## config.mk

```make
export PLATFORM = asap7
export DESIGN_NAME = signature_compactor
export DESIGN_NICKNAME = d
export VERILOG_FILES = /design/src/rtl/final_exam_pkg.sv /design/src/rtl/misr16.sv /design/src/rtl/signature_compactor.sv
export SDC_FILE = /design/constraint.sdc
export NUM_CORES = 1
export LEC_CHECK = 0
export BUFFER_PORTS_ARGS = -buffer_cell BUFx4_ASAP7_75t_R
export CORE_MARGIN = 1
export CORE_UTILIZATION = 30
export CORNER = BC
export DETAILED_ROUTE_END_ITERATION = 6
export GPL_ROUTABILITY_DRIVEN = 0
export PLACE_DENSITY = 0.54
export SLEW_MARGIN = 20
export SYNTH_ARGS = -nofsm -noshare
export SYNTH_HDL_FRONTEND = slang
export SYNTH_SLANG_ARGS = --single-unit
```

## constraint.sdc

```tcl
# times in ps, capacitances in fF
create_clock -name clk -period 462 [get_ports clk]
set_clock_uncertainty 20 [all_clocks]
set_input_delay 92.4 -clock clk [delete_from_list [all_inputs] [get_ports clk]]
set_output_delay 92.4 -clock clk [all_outputs]
set_load 5 [all_outputs]
```

## src/rtl/final_exam_pkg.sv

```systemverilog
// Shared types and constants for the final_exam signature stage.
package final_exam_pkg;

  localparam int unsigned SIG_W = 16;
  localparam int unsigned OBS_W = 8;

  localparam logic [SIG_W-1:0] DEFAULT_POLY = 16'h1021;

  typedef enum logic [1:0] {
    IDLE = 2'd0,
    ARM  = 2'd1,
    RUN  = 2'd2,
    DONE = 2'd3
  } state_t;

  // One MISR step: shift left, fold the polynomial on carry-out, inject the sample.
  function automatic logic [SIG_W-1:0] misr_next(
    input logic [SIG_W-1:0] sig,
    input logic [SIG_W-1:0] poly,
    input logic [OBS_W-1:0] din
  );
    logic [SIG_W-1:0] w_fb;
    w_fb = sig[SIG_W-1] ? poly : '0;
    return {sig[SIG_W-2:0], 1'b0} ^ w_fb ^ {{(SIG_W-OBS_W){1'b0}}, din};
  endfunction

endpackage

```

## src/rtl/misr16.sv

```systemverilog
// 16-bit multiple-input signature register; load has priority over the shift enable.
module misr16
  import final_exam_pkg::*;
#(
  parameter logic [SIG_W-1:0] POLY = DEFAULT_POLY
) (
  input  logic             clk,
  input  logic             reset,
  input  logic             load,
  input  logic [SIG_W-1:0] init,
  input  logic             en,
  input  logic [OBS_W-1:0] din,
  output logic [SIG_W-1:0] q
);

  logic [SIG_W-1:0] r_sig;

  always_ff @(posedge clk or negedge reset) begin
    if (!reset) begin
      r_sig <= '0;
    end else if (load) begin
      r_sig <= init;
    end else if (en) begin
      r_sig <= misr_next(r_sig, POLY, din);
    end
  end

  assign q = r_sig;

endmodule

```

## src/rtl/signature_compactor.sv

```systemverilog
// Compacts seed-scrambled observation words into a MISR signature over a
// fixed window after a warm-up skip, then reports pass/fail against a golden value.
module signature_compactor
  import final_exam_pkg::*;
#(
  parameter int unsigned      WINDOW = 255,
  parameter int unsigned      SKIP   = 16,
  parameter logic [SIG_W-1:0] POLY   = DEFAULT_POLY,
  parameter logic [SIG_W-1:0] INIT   = 16'h0000
) (
  input  logic             clk,
  input  logic             reset,
  input  logic             start,
  input  logic             hold,
  input  logic [OBS_W-1:0] seed,
  input  logic [OBS_W-1:0] obs,
  input  logic [SIG_W-1:0] expected,
  output logic             busy,
  output logic             done,
  output logic             pass,
  output logic [SIG_W-1:0] signature,
  output logic [7:0]       sample_count
);

  localparam logic [7:0] LP_WINDOW = 8'(WINDOW);
  localparam logic [7:0] LP_SKIP   = 8'(SKIP);

  state_t           r_state;
  state_t           w_state_nxt;
  logic [7:0]       r_skip_cnt;
  logic [7:0]       w_skip_nxt;
  logic [7:0]       r_sample_cnt;
  logic [7:0]       w_sample_nxt;
  logic [7:0]       w_sample_inc;
  logic             r_busy;
  logic             r_done;
  logic             w_misr_load;
  logic             w_misr_en;
  logic [OBS_W-1:0] w_sample;
  logic [SIG_W-1:0] w_sig;

  assign w_sample     = obs ^ seed;
  assign w_sample_inc = r_sample_cnt + 8'd1;

  always_ff @(posedge clk or negedge reset) begin
    if (!reset) begin
      r_state      <= IDLE;
      r_skip_cnt   <= '0;
      r_sample_cnt <= '0;
      r_busy       <= 1'b0;
      r_done       <= 1'b0;
    end else begin
      r_state      <= w_state_nxt;
      r_skip_cnt   <= w_skip_nxt;
      r_sample_cnt <= w_sample_nxt;
      r_busy       <= (w_state_nxt == ARM) || (w_state_nxt == RUN);
      r_done       <= (w_state_nxt == DONE);
    end
  end

  // start overrides everything, including the sample that would finish the window.
  always_comb begin
    w_state_nxt  = r_state;
    w_skip_nxt   = r_skip_cnt;
    w_sample_nxt = r_sample_cnt;
    w_misr_load  = 1'b0;
    w_misr_en    = 1'b0;
    if (start) begin
      w_state_nxt  = ARM;
      w_skip_nxt   = '0;
      w_sample_nxt = '0;
      w_misr_load  = 1'b1;
    end else begin
      unique case (r_state)
        ARM: begin
          if (!hold) begin
            if (r_skip_cnt == LP_SKIP) begin
              w_state_nxt = RUN;
            end else begin
              w_skip_nxt = r_skip_cnt + 8'd1;
            end
          end
        end
        RUN: begin
          if (!hold) begin
            w_misr_en    = 1'b1;
            w_sample_nxt = w_sample_inc;
            if (w_sample_inc == LP_WINDOW) begin
              w_state_nxt = DONE;
            end
          end
        end
        default: ;
      endcase
    end
  end

  misr16 #(
    .POLY(POLY)
  ) u_misr (
    .clk  (clk),
    .reset(reset),
    .load (w_misr_load),
    .init (INIT),
    .en   (w_misr_en),
    .din  (w_sample),
    .q    (w_sig)
  );

  assign busy         = r_busy;
  assign done         = r_done;
  assign pass         = r_done && (w_sig == expected);
  assign signature    = w_sig;
  assign sample_count = r_sample_cnt;

endmodule

```

# After elaboration in Yosys (flattened, before gate mapping)
# Cells that the tools add are included.
[word_totals] ff_bits=36 latch_bits=0 mem_bits_rw=0 romBits=0 in_bits=36 out_inout_bits=27 wordCells=48 memories=0
[classes] n_addsub=2 multipliers=0 n_div=0 magnitude_cmp=0 eq_ne=10 n_shift=0 muxes=20 bitwise=3 n_reduce_logical=7
[op_table] op="$mux 8" n=7
[op_table] op="$mux 16" n=2
[op_table] op="$add 8x1->8 const B" n=2
[op_table] op="$eq 16x16->1" n=1
[op_table] op="$xor 16x16->16" n=1
[op_table] op="$xor 16x8->16" n=1
[op_table] op="$mux 13" n=1
[op_table] op="$mux 2" n=5
[op_table] op="$eq 8x5->1 const B" n=1
[op_table] op="$eq 8x8->1 const B" n=1
[op_table] op="$xor 8x8->8" n=1
[op_table] op="$eq 2x2->1 const B" n=3
[op_table] op="$reduce_bool 2->1" n=3
[op_table] op="$eq 2x1->1 const B" n=2
[op_table] op="$mux 1" n=4
[op_table] op="$ne 2x2->1 const B" n=2
[op_table] op="$pmux 2 s2" n=1
[op_table] op="$reduce_and 3->1" n=1
[op_table] op="$reduce_and 2->1" n=1
[op_table] op="$logic_and 1x1->1" n=1
[op_table] op="$logic_or 1x1->1" n=1

# Logic depth before layout (Yosys ltp)
# Gate-level depths: netlist of the first run.
[depth] word_depth=8 depth_mapped=7 depth_no_buf=4

# By module
# Synthesis of the first run repeated with hierarchy kept, for this count alone.
[hier_totals] cells_unflattened=247 hier_area_um2=35.517
[by_module_without_submodules] module="signature_compactor" instances=1 cells_per_inst=146 area_each_um2=20.981 seq_area_each_um2=7.582
[by_module_without_submodules] module="misr16" instances=1 cells_per_inst=101 area_each_um2=14.536 seq_area_each_um2=6.065

# Worst setup path before layout of the first run
# No wires, ideal clock.
[synth_timing] path_type="input to output" start="in expected[2]" end="out pass" arrival_time_ps=190.4 required_ps=349.6 path_slack_ps=159.2 cell_stages=4 path_buffers=0 path_cell_list="XOR2x2 AND4x1 AND4x1 AND4x1"
[synth_between] elab_chain_len=2
[synth_rtl] item="start, declared" line_no="signature_compactor.sv:17" text="input logic [SIG_W-1:0] expected,"
[synth_rtl] item="$eq 16x16->1" line_no="signature_compactor.sv:112" text="assign pass = r_done && (w_sig == expected);"
[synth_rtl] item="$logic_and 1x1->1" line_no="signature_compactor.sv:112"
[synth_rtl] item="end, declared" line_no="signature_compactor.sv:20" text="output logic pass,"
# No other way between the ends.

# Final worst setup path of the first run
# Ends and elaborated chain as after synthesis.

==> run summary, run 1 <==
outcome: finished clean
first-pass GRT wire length: 1070 um
Fmax: 3.01 GHz
number of global-route vias before repair: 2250
Die Width: 12.4 um
Buffers on Ports: 62
ant diodes: 0
CP Capture Type: primary output
critical path's largest stage delay: 23 ps
Die Height: 12.4 um
Synth Cell Area: 32.3 sq um
Nets: 349
setup TNS: 0 ps
crit share post-route: 71.8%
Sink Count: 36
largest family of logic cells by synthesized area: simple AND/OR/NAND/NOR gates
relative slew slack: 46.1%
core area: 106 sq um
adder-cell share of the synthesized area: 0%
WL/cell: 1.69 um
Clock Latency Late Sink: 39 ps
final-report hold violation count: 0
post-place instance area: 41.5 sq um
post-synthesis compound-gate area fraction: 13.8%
DR pass1 iterations: 5
PwrDens: 4180 nW/um^2
setup ws final: 130 ps
Slew @ Worst Pin: 172 ps
most used cell along the critical path: AND4x1
post-synthesis xor/xnor area fraction: 15.4%
grt ovf: 0
CP Cell Sequence: BUFx4 > XOR2x2 > AND4x1 > AND4x1 > AND4x1 > BUFx4
simple-gate share of the synthesized area: 20.9%
Post-CTS Resized: 0
CTS tree: built
synth warn: 1
Hold Path Class: register to register
DP HPWL: 509 um
final setup vio count: 0
Post-Layout Inst Area: 42.2 sq um
sequential element share of the synthesized area: 42.3%
Worst Path Buf+Inv: 2
slowest stage cell, crit path: AND4x1
Seq cells post-synth: 36
Clk pin slew, worst setup/hold paths: 24 ps
Total Wirelength: 660 um
most frequent cells in the layout: BUFx4 (62), DFFASRHQNx1 (36), TIEHIx1 (36), INVx1 (29), NAND2x1 (21)
largest net degree at the start of global routing: 37
Post-CTS Setup Bufs: 0
CTS Hold Buffers Added: 0
total global routing track utilization: 5.45%
commonest non-fill, non-tap cell in the layout: BUFx4
IO Pins: 63
Unique masters post-synth: 30
required time of the critical path: 350 ps
DRC viols: 0
crit path kind: input pin to primary output
CP Launch Type: input pin
layout cell share with drive strength beyond 1: 42.7%
Crit Path Max Fanout: 1
Num CTS Buffers: 5
Max clock buf depth: 2
FILL cells: 562
full die area: 153 sq um
synthesis-to-finish area growth: 30.7%
Top delay family on crit path: simple AND/OR/NAND/NOR gates
post-synthesis cell count: 218
Hold WS: 22.7 ps
initial DRC count: 66
synthesized area per cell: 0.148 sq um
Critical Path AT: 220 ps
Final Max Slew Viols: 0
RSZ-0062 raised after global routing: no
initial core utilization: 30.5%
routed vias/inst: 5.92
worst slack, placed: 129 ps
H-tree levels: 2
root buffer cell: BUFx2
Max VDD drop: 1220 uV
Final Core Density: 39.9%
maxcap violations: 0
min Tclk post-route: 332 ps
antenna viol nets, final: 0
row count: 38
Vias: 2307
Leakage Power: 0.0238 uW
-- worst reg2reg max path, stage by stage, from the launching register on --
cell and delay (ps):
DFFASRHQNx1 63, INVx2 22, AND3x1 67, BUFx3 42
NAND2x1 10, OA211x2 26
-- layer usage --
metal	wire (um)	part of all wire [%]	GRT usage (%)
M2	288	44	12.9
M3	289	44	9.65
M4	45	6.8	2.08
M5	37	5.6	2.37
M6	0	0	0
M7	0	0	0
-- Yosys cell counts --
master,count,share of area [%]
OR3x1,8,2.2
AOI22x1,2,0.90
AND4x1,6,1.9
BUFx6f,2,0.90
BUFx3,2,0.54
OR5x1,4,1.4
AND3x1,13,3.5
BUFx2,4,0.90
OAI21x1,4,1.4
OA21x2,1,0.32
NOR2x2,1,0.45
XNOR2x2,13,6.5
AOI21x1,1,0.36
NAND2x1,21,5.7
AO21x1,7,1.9
BUFx4f,2,0.72
AOI211x1,1,0.54
OR4x1,6,1.9
OA211x2,20,7.2
AND2x2,5,1.4
INVx2,3,0.54
AND5x1,2,0.72
XOR2x2,18,8.9
DFFASRHQNx1,36,42
INVx1,29,3.9
AND5x2,1,0.90
TIEHIx1,1,0.14
NOR2x1,3,0.81
AOI221x1,1,0.63
OA22x2,1,0.45
-- through the flow --
step / std cells / power (uW)
after floorplan: 253 / 89.8
after global placement: 382 / 105
after detailed placement: 382 / 105
after CTS: 390 / 178
after global routing: 390 / 183
final: 390 / 176
-- layout make-up --
type                    instances  area [sq um]  area share (%)
repair buffers                 63          6.42            15.2
clock inverters                 1        0.0729           0.173
clock buffers                   7         0.671            1.59
well taps                      76          2.22            5.25
tie cells                      36          1.57            3.73
inverters                      32          1.44            3.42
multi-input cells             139          16.2            38.3
flip-flops and latches         36          13.6            32.3
-- sequential cells by signal (all words and copies together), names as in the netlist --
name and cells:
u_misr.q 16, r_skip_cnt 8, sample_count 8, r_state 2, busy 1, done 1
-- logic make-up (layout without fill, tap and decap cells) --
kind of cell,Yosys count,after routing
xor gates and xnor gates,31,31
AOI/OAI and AO/OA,38,38
DFF,36,36
buffers and inverters,42,103
other,1,36
and+or+nand+nor,70,70
-- final timing paths --
kind	slack [ps]	to	start	cells past startpoint
setup reg to reg	209	u_misr.q[9]$_DFFE_PN0P_	r_state[1]$_DFF_PN0_	5
max in group asynchronous	359	sample_count[1]$_DFFE_PN0P_	reset	1
hold / removal	23	r_skip_cnt[6]$_DFFE_PN0P_	r_skip_cnt[6]$_DFFE_PN0P_	1
hold reg to reg	23	r_skip_cnt[6]$_DFFE_PN0P_	r_skip_cnt[6]$_DFFE_PN0P_	1
setup / recovery	130	pass	expected[2]	6
min in group asynchronous	43	u_misr.q[2]$_DFFE_PN0P_	reset	1
-- power breakdown --
group          internal, uW  switching, uW  leakage (uW)  total, uW
registers              66.2          0.776       0.00365       67.0
logic                  20.8           14.6        0.0196       35.4
clock network          33.1           40.7      0.000538       73.9
total                   120           56.1        0.0238        176
Power figures use the tool's default switching activity.
==> run 2, diff against run 1 <==
--- a/config.mk
+++ b/config.mk
@@ -11,7 +11,7 @@
 export CORNER = BC
 export DETAILED_ROUTE_END_ITERATION = 6
 export GPL_ROUTABILITY_DRIVEN = 0
-export PLACE_DENSITY = 0.54
+export PLACE_DENSITY = 0.56
 export SLEW_MARGIN = 20
 export SYNTH_ARGS = -nofsm -noshare
 export SYNTH_HDL_FRONTEND = slang
==> constraint.sdc (replaced) <==
# times in ps, capacitances in fF
create_clock -name clk -period 290 [get_ports clk]
set_clock_uncertainty 20 [all_clocks]
set_input_delay 58 -clock clk [delete_from_list [all_inputs] [get_ports clk]]
set_output_delay 58 -clock clk [all_outputs]
set_load 5 [all_outputs]
==> run summary, run 2 (synthesis gave the netlist of run 1 again) <==
outcome: finished clean
total global routing track utilization: 5.34% (-0.11 points)
core area: 106 sq um (unchanged)
min Tclk post-route: 284 ps
Worst Path Buf+Inv: 1 (-1)
crit path kind: register to primary output
most used cell along the critical path: AND4x1
H-tree levels: 2 (unchanged)
Max clock buf depth: 2 (unchanged)
setup TNS: 0 ps (unchanged)
Comb pwr share: 20.1% (about the same)
worst slack, placed: 28.5 ps (-100 ps)
sw frac: 31.2% (-0.62 points)
maxcap violations: 0 (unchanged)
DR top layer: M5
Slew @ Worst Pin: 79.0 ps (-93.3 ps)
root buffer cell: BUFx2
antenna viol nets, final: 0 (unchanged)
crit share post-route: 97.9%
Internal Power: 195 uW (+62%)
CP Launch Type: register
Hold WS: 7.41 ps (-15.3 ps)
Sequential Power Share: 37.6% (-0.4 points)
PwrDens: 6660 nW/um^2 (+60%)
final setup vio count: 0 (unchanged)
Sink Count: 36 (unchanged)
first-pass GRT wire length: 1050 um (-2.0%)
slowest stage cell, crit path: DFFASRHQNx1
most frequent cells in the layout: BUFx4 (62), DFFASRHQNx1 (36), TIEHIx1 (36), INVx1 (29), NAND2x1 (21)
Crit Path Max Fanout: 3 (+2)
commonest non-fill, non-tap cell in the layout: BUFx4
DRC viols: 0 (unchanged)
Max VDD drop: 1610 uV (+31%)
DR WL M4: 56 um (+24%)
Die Width: 12.4 um (unchanged)
layout cell share with drive strength beyond 1: 43.4% (+0.72 points)
WL/cell: 1.65 um (-2.5%)
row count: 38 (unchanged)
Total Wirelength: 650 um (-1.5%)
DR pass1 iterations: 3 (-2)
relative slew slack: 75.3% (+29 points)
IO Pins: 63 (unchanged)
Die Height: 12.4 um (unchanged)
critical path's largest stage delay: 52 ps (+29 ps)
initial core utilization: 30.5% (unchanged)
final-report hold violation count: 0 (unchanged)
grt ovf: 0 (unchanged)
setup ws final: 5.95 ps (-124 ps)
Hold Path Class: input pin to async pin
Vias: 2345 (+1.6%)
Fmax: 3.52 GHz
Top delay family on crit path: simple AND/OR/NAND/NOR gates
Clock Latency Late Sink: 39 ps (about the same)
Leakage Power: 0.0243 uW (+2.0%)
M3 routed WL: 283 um (-2.1%)
Clock power frac: 42.3% (+0.4 points)
routed vias/inst: 5.95 (+0.62%)
CP Capture Type: primary output
required time of the critical path: 212 ps (-138 ps)
FILL cells: 529 (-5.9%)
CP Cell Sequence: XOR2x2 > AND4x1 > AND4x1 > AND4x1 > BUFx4
largest net degree at the start of global routing: 37 (unchanged)
max reg flops: 16 (unchanged)
Buffers on Ports: 62 (unchanged)
Clk pin slew, worst setup/hold paths: 26 ps (+2 ps)
initial DRC count: 39 (-41%)
Post-CTS Resized: 0 (unchanged)
Final Power: 284 uW (+61%)
Nets: 353 (+1.1%)
Final Max Slew Viols: 0 (unchanged)
RSZ-0062 raised after global routing: no
number of global-route vias before repair: 2279 (+1.3%)
CTS tree: built
full die area: 153 sq um (unchanged)
Sw Pwr: 88.5 uW (+58%)
Critical Path AT: 206 ps (-13 ps)
wire length on M2: 254 um (-12%)
Num CTS Buffers: 5 (unchanged)
synthesis-to-finish area growth: 31.9%
DP HPWL: 513 um (+0.61%)
ant diodes: 0 (unchanged)
==> run 2: cell types whose count changed in the layout (fill, tap and decap cells not counted) <==
cell,change
BUFx8,+2
BUFx2,-1
BUFx12,-1
BUFx3,+4
==> run 2: area by class of cell <==
type	instances	area [sq um]	area share (%)
Clock buffer	7	0.714	1.68
Tie cell	36	1.57	3.70
Inverter	32	1.44	3.39
Clock inverter	1	0.0729	0.171
Timing Repair Buffer	67	6.77	15.9
Tap cell	76	2.22	5.20
Multi-Input combinational cell	139	16.2	37.9
Sequential cell	36	13.6	32.0
==> run 2: path summary, 6_finish.rpt <==
| check | from | end | slack, ps | depth (start not counted) |
|---|---|---|---|---|
| max reg2reg | r_state[1]$_DFF_PN0_ | u_misr.q[11]$_DFFE_PN0P_ | 68 | 4 |
| min in group clk | start | sample_count[5]$_DFFE_PN0P_ | 11 | 2 |
| max in group asynchronous | reset | sample_count[7]$_DFFE_PN0P_ | 223 | 1 |
| min reg2reg | r_skip_cnt[6]$_DFFE_PN0P_ | r_skip_cnt[6]$_DFFE_PN0P_ | 23 | 1 |
| min | reset | u_misr.q[3]$_DFFE_PN0P_ | 7 | 1 |
| max | u_misr.q[0]$_DFFE_PN0P_ | pass | 6 | 5 |
==> run 2: routing by layer <==
layer  global-route usage, %  vias up
M7                         0        -
M6                         0        0
M5                      3.35        0
M4                      1.92       48
M3                      9.33      118
M2                      12.0     1277
M1                         -      902
==> run 2: repair_timing <==
| action | CTS | global route |
|---|---|---|
| hold buffers | 0 | 0 |
| setup buffers | 0 | 2 |
| setup endpoints to repair | 0 | 1 |
==> run 2: power by group through the flow <==
| stage | Sequential [uW] | Combinational (uW) | Clock [uW] |
|---|---|---|---|
| after floorplan | 110 | 32.9 | 0 |
| after global placement | 110 | 57.2 | 0 |
| after detailed placement | 110 | 57.3 | 0 |
| after CTS | 107 | 57.4 | 123 |
| after global routing | 107 | 59.7 | 128 |
| final | 107 | 57.0 | 120 |
==> run 2: through the flow <==
| step | cell area (sq um) | util [%] | std cells |
|---|---|---|---|
| after floorplan | 33.8 | - | 253 |
| after global placement | 41.6 | 39.3 | 384 |
| after detailed placement | 41.6 | 39.3 | 384 |
| after CTS | 42.4 | 40.1 | 392 |
| after global routing | 42.6 | 40.2 | 394 |
| final | 42.6 | 40.2 | 394 |
==> run 3, diff against run 2 <==
--- a/config.mk
+++ b/config.mk
@@ -6,6 +6,7 @@
 export NUM_CORES = 1
 export LEC_CHECK = 0
 export BUFFER_PORTS_ARGS = -buffer_cell BUFx4_ASAP7_75t_R
+export CORE_ASPECT_RATIO = 0.8
 export CORE_MARGIN = 1
 export CORE_UTILIZATION = 30
 export CORNER = BC
==> run summary, run 3 (synthesis gave the netlist of run 1 again) <==
crit share post-route: 98.0% (about the same)
core area: 106 sq um (+0.25%)
Worst Path Buf+Inv: 1 (unchanged)
Placed Cells: 375 (-2.3%)
final setup vio count: 0 (unchanged)
most frequent cells in the layout: BUFx4 (67), DFFASRHQNx1 (36), TIEHIx1 (36), INVx1 (29), NAND2x1 (21)
Num CTS Buffers: 5 (unchanged)
Clk pin slew, worst setup/hold paths: 17 ps (-10 ps)
Vias: 2379 (+1.4%)
Max clock buf depth: 2 (unchanged)
full die area: 153 sq um (+0.17%)
CP Capture Type: primary output
Post-CTS Resized: 0 (unchanged)
slowest stage cell, crit path: DFFASRHQNx1
Hold Path Class: input pin to async pin
antenna viol nets, final: 0 (unchanged)
Die Height: 11.3 um (-8.8%)
Levels on crit path: 5 (unchanged)
IO Pins: 63 (unchanged)
PwrDens: 6900 nW/um^2 (+3.6%)
Post-Layout Cell Count: 385 (-2.3%)
commonest non-fill, non-tap cell in the layout: BUFx4
Reg2Reg Depth: 4 (unchanged)
crit path kind: register to primary output
critical path's largest stage delay: 49 ps (-3 ps)
DP HPWL: 493 um (-3.8%)
initial core utilization: 30.4% (-0.075 points)
relative slew slack: 70.4% (-4.9 points)
total global routing track utilization: 5.32% (-0.024 points)
DRC viols: 0 (unchanged)
required time of the critical path: 212 ps (about the same)
grt ovf: 0 (unchanged)
CP Cell Sequence: XOR2x2 > AND4x1 > AND4x1 > AND4x1 > BUFx4
CP Launch Type: register
setup TNS: 0 ps (unchanged)
Die Width: 13.6 um (+9.9%)
Leakage Power: 0.0244 uW (+0.28%)
Crit Path Max Fanout: 3 (unchanged)
area taken by multi-input logic gates: 16.2 sq um (unchanged)
ant diodes: 0 (unchanged)
WL/cell: 1.65 um (+0.29%)
post-place instance area: 41.4 sq um (-0.63%)
Max VDD drop: 1910 uV (+19%)
max reg flops: 16 (unchanged)
Seq. cell area: 13.6 sq um (unchanged)
first-pass GRT wire length: 1030 um (-1.9%)
Reg-to-Reg End: u_misr.q[1]$_DFFE_PN0P_
Setup crit end: pass
initial DRC count: 43 (+10%)
Fmax: 3.52 GHz (about the same)
CTS tree: built
Buffers on Ports: 62 (unchanged)
routed vias/inst: 6.18 (+3.8%)
Post-Layout Inst Area: 42.4 sq um (-0.48%)
layout cell share with drive strength beyond 1: 43.2% (-0.18 points)
Total Wirelength: 637 um (-2.0%)
DR pass1 iterations: 2 (-1)
number of global-route vias before repair: 2265 (-0.61%)
maxcap violations: 0 (unchanged)
H-tree levels: 2 (unchanged)
root buffer cell: BUFx4
most used cell along the critical path: AND4x1
Top delay family on crit path: simple AND/OR/NAND/NOR gates
Clock Latency Late Sink: 42 ps (+3 ps)
outcome: finished clean
Final Power: 293 uW (+3.1%)
largest net degree at the start of global routing: 37 (unchanged)
synthesis-to-finish area growth: 31.3%
Final Max Slew Viols: 0 (unchanged)
Nets: 352 (-0.28%)
CTS Hold Buffers Added: 0 (unchanged)
Critical Path AT: 206 ps (about the same)
Critical Path Start: u_misr.q[0]$_DFFE_PN0P_
R2R Path Start: r_state[1]$_DFF_PN0_
reg-to-reg setup timing slack: 67 ps (about the same)
FILL cells: 528 (-0.19%)
Slew @ Worst Pin: 94.8 ps (+15.8 ps)
Sink Count: 36 (unchanged)
row count: 34 (-11%)
final-report hold violation count: 0 (unchanged)
min Tclk post-route: 284 ps (+0.211 ps)
RSZ-0062 raised after global routing: no
-- run 3: cell count changes in the layout (fill, tap and decap cells not counted), sizes merged --
cell,before,now
BUF,74,73
-- run 3: layer usage --
layer	share of wire (%)	GRT usage [%]	routed length, um	up-vias
M1	-	-	-	900
M2	40	11.6	256	1311
M3	45	9.73	289	117
M4	6.4	1.96	41	51
M5	7.7	3.08	49	0
M6	0	0	0	0
M7	0	0	0	-
-- run 3: metrics by stage --
stage               hold slack, ps  worst slack, ps  util [%]
floorplan                     20.2             56.0         -
global placement              22.7             27.2      39.0
detailed placement            22.9             26.4      39.0
CTS                           6.85             1.08      39.8
global route                  3.49            0.434      40.0
finish                        2.87             5.74      40.0
-- run 3: what timing repair did --
action                                  CTS  global route
endpoints found under the hold margin     0             0
endpoints found under the setup margin    0             1
setup buffers                             0             2
-- run 3: worst min-delay path by stage --
stage | from | endpoint | slack (ps) | depth (start not counted)
floorplan | r_skip_cnt[6]$_DFFE_PN0P_ | r_skip_cnt[6]$_DFFE_PN0P_ | 20 | 1
global placement | r_skip_cnt[6]$_DFFE_PN0P_ | r_skip_cnt[6]$_DFFE_PN0P_ | 23 | 1
detailed placement | r_skip_cnt[6]$_DFFE_PN0P_ | r_skip_cnt[6]$_DFFE_PN0P_ | 23 | 1
CTS | reset | u_misr.q[1]$_DFFE_PN0P_ | 7 | 1
global route | reset | u_misr.q[2]$_DFFE_PN0P_ | 3 | 1
finish | reset | u_misr.q[1]$_DFFE_PN0P_ | 3 | 1
-- run 3: area by class of cell --
cell class	instances	share of cell area, %
clock inverter	1	0.206
tie	36	3.72
tap	68	4.68
multi-input combinational	139	38.1
inverter	32	3.41
sequential	36	32.2
clock buffer	7	1.79
timing repair buffer	66	15.9
-- run 3: where the power goes --
part | internal [uW] | total [uW] | switching, uW
registers | 106 | 107 | 1.24
clock network | 63.3 | 129 | 65.3
logic | 33.6 | 56.8 | 23.2
